## config.mk

```make
export PLATFORM = ihp-sg13g2
export DESIGN_NAME = facto_core
export DESIGN_NICKNAME = d
export VERILOG_FILES = /design/src/rtl/facto_core.sv
export SDC_FILE = /design/constraint.sdc
export NUM_CORES = 2
export LEC_CHECK = 0
export BUFFER_PORTS_ARGS = -buffer_cell sg13g2_buf_2
export CAP_MARGIN = 40
export CORE_UTILIZATION = 55
export DETAILED_ROUTE_END_ITERATION = 12
export PLACE_DENSITY = 0.78
export SETUP_SLACK_MARGIN = 0.1
export SLEW_MARGIN = 20
export SYNTH_ARGS = -nofsm -noshare
export SYNTH_HDL_FRONTEND = slang
export SYNTH_SLANG_ARGS = --single-unit
```

## constraint.sdc

```tcl
create_clock -name clk -period 4.6 [get_ports clk]
set_input_delay 0.69 -clock clk [delete_from_list [all_inputs] [get_ports clk]]
set_output_delay 0.69 -clock clk [all_outputs]
set_load 0.005 [all_outputs]
```

## src/rtl/facto_core.sv

```systemverilog
// facto_core: memory-mapped 128-bit factorial engine (shift-add multiplier).
// Ports: clk, reset_n, s_sel/s_wr/s_addr/s_din/s_dout bus, interrupt.
module facto_core (
  input  logic        clk,
  input  logic        reset_n,
  input  logic        s_sel,
  input  logic        s_wr,
  input  logic [15:0] s_addr,
  input  logic [63:0] s_din,
  output logic [63:0] s_dout,
  output logic        interrupt
);

  typedef enum logic [1:0] {
    IDLE = 2'd0,
    MUL  = 2'd1,
    DONE = 2'd2
  } state_t;

  state_t         state_q, state_d;
  logic           opstart_q;
  logic           opclear_q;
  logic           intr_en_q;
  logic [63:0]    operand_q;
  logic [127:0]   result_q, result_d;
  logic [63:0]    count_q, count_d;
  logic [127:0]   acc_q, acc_d;
  logic [127:0]   mcand_q, mcand_d;
  logic [63:0]    mplier_q, mplier_d;
  logic [63:0]    cnt_dec;
  logic [1:0]     opdone;
  logic [4:0]     reg_idx;
  logic           wr_en;
  logic           we_start;
  logic           we_clear;
  logic           we_ien;
  logic           we_opnd;
  logic           unused_addr;

  assign reg_idx     = s_addr[7:3];
  assign unused_addr = ^{s_addr[15:8], s_addr[2:0]};
  assign wr_en       = s_sel & s_wr;

  always_comb begin
    we_start = 1'b0;
    we_clear = 1'b0;
    we_ien   = 1'b0;
    we_opnd  = 1'b0;
    if (wr_en) begin
      unique case (1'b1)
        (reg_idx == 5'd0): we_start = 1'b1;
        (reg_idx == 5'd1): we_clear = 1'b1;
        (reg_idx == 5'd3): we_ien   = 1'b1;
        (reg_idx == 5'd4): we_opnd  = 1'b1;
        default: ;
      endcase
    end
  end

  always_comb begin
    unique case (state_q)
      MUL:     opdone = 2'b10;
      DONE:    opdone = 2'b11;
      default: opdone = 2'b00;
    endcase
  end

  assign interrupt = intr_en_q & opdone[0];

  always_comb begin
    s_dout = 64'h0;
    if (s_sel && !s_wr) begin
      case (reg_idx)
        5'd0:    s_dout = {63'h0, opstart_q};
        5'd1:    s_dout = {63'h0, opclear_q};
        5'd2:    s_dout = {62'h0, opdone};
        5'd3:    s_dout = {63'h0, intr_en_q};
        5'd4:    s_dout = operand_q;
        5'd5:    s_dout = result_q[127:64];
        5'd6:    s_dout = result_q[63:0];
        default: s_dout = 64'h0;
      endcase
    end
  end

  assign cnt_dec = count_q - 64'd1;

  always_comb begin
    state_d  = state_q;
    result_d = result_q;
    count_d  = count_q;
    acc_d    = acc_q;
    mcand_d  = mcand_q;
    mplier_d = mplier_q;
    if (opclear_q) begin
      state_d  = IDLE;
      result_d = '0;
      count_d  = '0;
      acc_d    = '0;
      mcand_d  = '0;
      mplier_d = '0;
    end else begin
      unique case (state_q)
        IDLE: begin
          if (opstart_q) begin
            result_d = 128'd1;
            count_d  = operand_q;
            // first product is 1 * operand
            acc_d    = '0;
            mcand_d  = 128'd1;
            mplier_d = operand_q;
            state_d  = (operand_q <= 64'd1) ? DONE : MUL;
          end
        end
        MUL: begin
          if (mplier_q == 64'd0) begin
            result_d = acc_q;
            count_d  = cnt_dec;
            if (cnt_dec <= 64'd1) begin
              state_d = DONE;
            end else begin
              acc_d    = '0;
              mcand_d  = acc_q;
              mplier_d = cnt_dec;
            end
          end else begin
            if (mplier_q[0]) acc_d = acc_q + mcand_q;
            mcand_d  = mcand_q << 1;
            mplier_d = mplier_q >> 1;
          end
        end
        DONE: ;
        default: state_d = IDLE;
      endcase
    end
  end

  always_ff @(posedge clk or negedge reset_n) begin
    if (!reset_n) begin
      state_q  <= IDLE;
      result_q <= '0;
      count_q  <= '0;
      acc_q    <= '0;
      mcand_q  <= '0;
      mplier_q <= '0;
    end else begin
      state_q  <= state_d;
      result_q <= result_d;
      count_q  <= count_d;
      acc_q    <= acc_d;
      mcand_q  <= mcand_d;
      mplier_q <= mplier_d;
    end
  end

  always_ff @(posedge clk or negedge reset_n) begin
    if (!reset_n) begin
      opstart_q <= 1'b0;
      opclear_q <= 1'b0;
      intr_en_q <= 1'b0;
      operand_q <= '0;
    end else begin
      if (opclear_q)     opstart_q <= 1'b0;
      else if (we_start) opstart_q <= s_din[0];
      if (we_clear) opclear_q <= s_din[0];
      if (we_ien)   intr_en_q <= s_din[0];
      if (we_opnd && state_q != MUL) operand_q <= s_din;
    end
  end

endmodule

```

==> flow_metrics.py <==
metrics = {
    "synthesis": {
        "netlist_area_mm2": 0.0760,
        "ys_ff_latch": 581,
        "ys_seq_area_share_pct": 37.4,
        "synth_cells": 5398,
        "syn_nets": 5482,
        "syn-mean-instance-area_um2": 14.1,
        "synthTopCellsByArea": "dfrbpq_1 (37%), o21ai_1 (6.4%), a21oi_1 (5.9%), buf_1 (4.8%), a21o_1 (4.4%)",
        "muxShareOfSynthArea_pct": 4.08,
        "synth_top_area_share_pct": 37.4,
        "synthSimpleGateAreaFrac_pct": 20.2,
        "yosys.area.top_type": "dfrbpq_1",
        "synthFlopType": "dfrbpq_1",
        "yosysUniqueCellTypes": 40,
        "synthXorXnorAreaFrac_pct": 5.46,
        "synth_warnings": 1,
        "synth_comb_area_leader": "compound AO/OA/AOI/OAI gates",
        "synth_compound_area_share_pct": 21.9,
    },
    "global_route": {
        "grt_pass1_vias": 38100,
        "grt_pass1_wl_mm": 274,
        "grt_remaining_overflow": 0,
        "grt_max_degree": 17,
        "grtUsageTotal_pct": 13.9,
        "antenna_found_initial": 1,
    },
    "route": {
        "ant_nets": 0,
        "top_layer": "Metal5",
        "metal4_length_mm": 14.3,
        "drcViolationCount": 0,
        "vias": 40800,
        "drtPass1Iterations": 5,
        "drt_iter0_drc": 3640,
        "metal3_length_mm": 83.1,
        "vias_per_cell": 7.29,
        "routed_wl_mm": 183,
        "wl_metal2_mm": 84.0,
        "wl_per_cell_um": 32.7,
    },
    "clocking": {
        "clkSinkCount": 581,
        "tritoncts": "built",
        "clk_path_buf_depth": 3,
        "cts_root_buffer": "buf_16",
        "htree_levels": 4,
        "cts_made_buffers": 90,
        "clock_latency_ps": 350,
        "path_clk_slew_ps": 30,
    },
    "flow_run": {
        "cap_violations": 0,
    },
    "final_layout": {
        "n_fill_cell": 7235,
        "drive_gt1_share_pct": 5.04,
        "diodes": 0,
        "finalNetCount": 5668,
        "syn_to_final_growth_pct": 4.97,
        "final_cell_area_mm2": 0.0798,
    },
    "critical_path": {
        "r2r_cells": 20,
        "reg2reg_slack_ps": 480,
        "crit_start": "count_q[3]$_DFFE_PN0P_",
        "crit_type": "register to register",
        "crit_fanout": 8,
        "worst_setup_path_end_kind": "register",
        "r2r_start": "count_q[3]$_DFFE_PN0P_",
        "critical_path_required_ps": 4830,
        "worstPathArrival_ps": 4350,
        "r2r-end": "mplier_q[28]$_DFFE_PN0P_",
        "crit_path_end": "mplier_q[28]$_DFFE_PN0P_",
        "start_kind": "register",
    },
    "placement": {
        "numPortBuffers": 137,
        "dp_hpwl_mm": 144,
        "gp_congestion": 0.538,
        "placed_cell_area_mm2": 0.0754,
        "place_ws_ps": 343,
    },
    "pwr": {
        "power.density_mw_per_mm2": 206,
        "p_leak_nw": 3960,
        "peakVddDrop_v": 0.00779,
    },
    "timing": {
        "drv_fanout": 1,
        "setup_viol": 0,
        "hold_viol_final": 0,
        "finalSetupTns_ps": 0,
        "fin_crit_sh_pct": 89.6,
        "fin_ws_ps": 480,
        "max_slew_margin_pct": 66.3,
        "rsz0062_at_grt": "false",
        "maxSlewViolCount": 0,
        "tightest_slew_ps": 846,
        "fin_skew_ps": 24.5,
        "max_freq_mhz": 243,
        "finalCriticalPeriod_ps": 4120,
    },
    "status": {
        "status": "finished, violations left",
        "failed_checks": "max-fanout violations",
    },
    "floorplanning": {
        "core_area_mm2": 0.136,
        "io_pins": 149,
        "die_w_um": 407,
        "die-area_mm2": 0.165,
        "rows": 97,
        "taps": 0,
        "start_util_pct": 55.8,
        "die_y_um": 407,
    },
    "hold_path": {
        "hp-class": "register to register",
    },
}
[layout make-up]
| type | count | area, um2 | area share [%] |
|---|---|---|---|
| flip-flops and latches | 581 | 28500 | 35.7 |
| clock buffers | 98 | 4420 | 5.54 |
| inverters | 260 | 1420 | 1.77 |
| multi-input cells | 3837 | 39200 | 49.1 |
| repair buffers | 814 | 6290 | 7.88 |
[metal layers]
layer / vias to the layer above / track usage (%)
Metal2: 19200 / 32.9
Metal3: 2034 / 22.6
Metal4: 83 / 0.685
Metal1: 19400 / -
Metal5: - / 0.160
[state kept, by name (all words and copies together) (netlist names)]
signal and count:
mcand_q 128, result_q 128, opclear_q 1, state_q 2, operand_q 64, intr_en_q 1
count_q 64, opstart_q 1, mplier_q 64, acc_q 128
[Yosys cell counts, types with 5 or more instances]
master	n
buf_1	506
nand4_1	57
dfrbpq_1	581
nand2_1	338
a221oi_1	59
or2_1	48
nor2_1	389
xor2_1	154
buf_8	66
xnor2_1	132
nor4_2	5
and4_1	12
or4_1	10
nor4_1	72
mux2_1	169
nor3_1	234
nand3b_1	19
a21oi_1	495
nand2b_1	58
nor2b_1	49
a21o_1	262
a22oi_1	275
and3_1	51
buf_2	93
a21oi_2	8
inv_1	260
nand3_1	243
and2_1	132
o21ai_1	534
buf_4	53
or3_1	16
[cell usage in the layout (no fill, tap or decap), types with 58 or more instances in the layout]
cell type | synthesis | final
a22oi_1 | 275 | 275
nand2b_1 | 58 | 58
buf_16 | 2 | 97
a221oi_1 | 59 | 59
mux2_1 | 169 | 169
buf_2 | 93 | 148
xor2_1 | 154 | 154
a21oi_1 | 495 | 495
buf_1 | 506 | 658
dfrbpq_1 | 581 | 581
nor3_1 | 234 | 234
xnor2_1 | 132 | 132
a21o_1 | 262 | 262
o21ai_1 | 534 | 534
and2_1 | 132 | 132
nand3_1 | 243 | 243
inv_1 | 260 | 260
nand2_1 | 338 | 338
nor2_1 | 389 | 389
nor4_1 | 72 | 72
[how the worst min path moves through the flow]
stage,from,slack (ps),cells after the start,endpoint
after global placement,mplier_q[7]$_DFFE_PN0P_,280,2,mplier_q[7]$_DFFE_PN0P_
after CTS,count_q[36]$_DFFE_PN0P_,300,2,count_q[36]$_DFFE_PN0P_
after detailed placement,count_q[36]$_DFFE_PN0P_,290,2,count_q[36]$_DFFE_PN0P_
after global routing,result_q[63]$_DFFE_PN0P_,310,2,result_q[63]$_DFFE_PN0P_
after floorplan,mplier_q[21]$_DFFE_PN0P_,270,2,mplier_q[21]$_DFFE_PN0P_
final,result_q[117]$_DFFE_PN0P_,300,2,result_q[117]$_DFFE_PN0P_
[metrics by stage]
step / hold slack (ps) / util, % / power, W / cells
after CTS: 297 / 58.6 / 0.0163 / 5588
after global placement: 285 / 55.3 / 0.0115 / 5490
after floorplan: 271 / - / 0.0107 / 5398
after global routing: 314 / 58.6 / 0.0170 / 5590
final: 299 / 58.6 / 0.0165 / 5590
after detailed placement: 289 / 55.3 / 0.0117 / 5490
[cell families after synthesis]
group | after synthesis
compound gates | 1633
xor+xnor | 286
buf+inv | 980
flops | 581
mux | 170
simple gates | 1748
[worst max-delay path: stages (launching register included)]
cell and delay [ps]:
dfrbpq_1 220, nor4_2 290, nand4_1 340, nor3_2 330, nand3_1 370, nor2b_2 150, nand3b_1 220, or2_1 210
nor3_2 150, and3_1 210, xnor2_1 150, nand3_1 260, or2_1 170, a21oi_2 80, buf_8 120, buf_1 100
buf_8 90, buf_1 170, buf_1 190, nor3_1 70, a21o_1 110
[where the power goes]
| group | total, W | switching (W) | internal (W) |
|---|---|---|---|
| Combinational | 0.00367 | 0.00248 | 0.00120 |
| Sequential | 0.00810 | 0.000486 | 0.00761 |
| Clock | 0.00469 | 0.00161 | 0.00308 |
[timing repair]
item                       4_1_cts  5_1_grt
setup buffers                    0        2
gates resized for setup          0        0
setup endpoints to repair        0      105
hold buffers                     0        0
(Power assumes the default switching activity.)
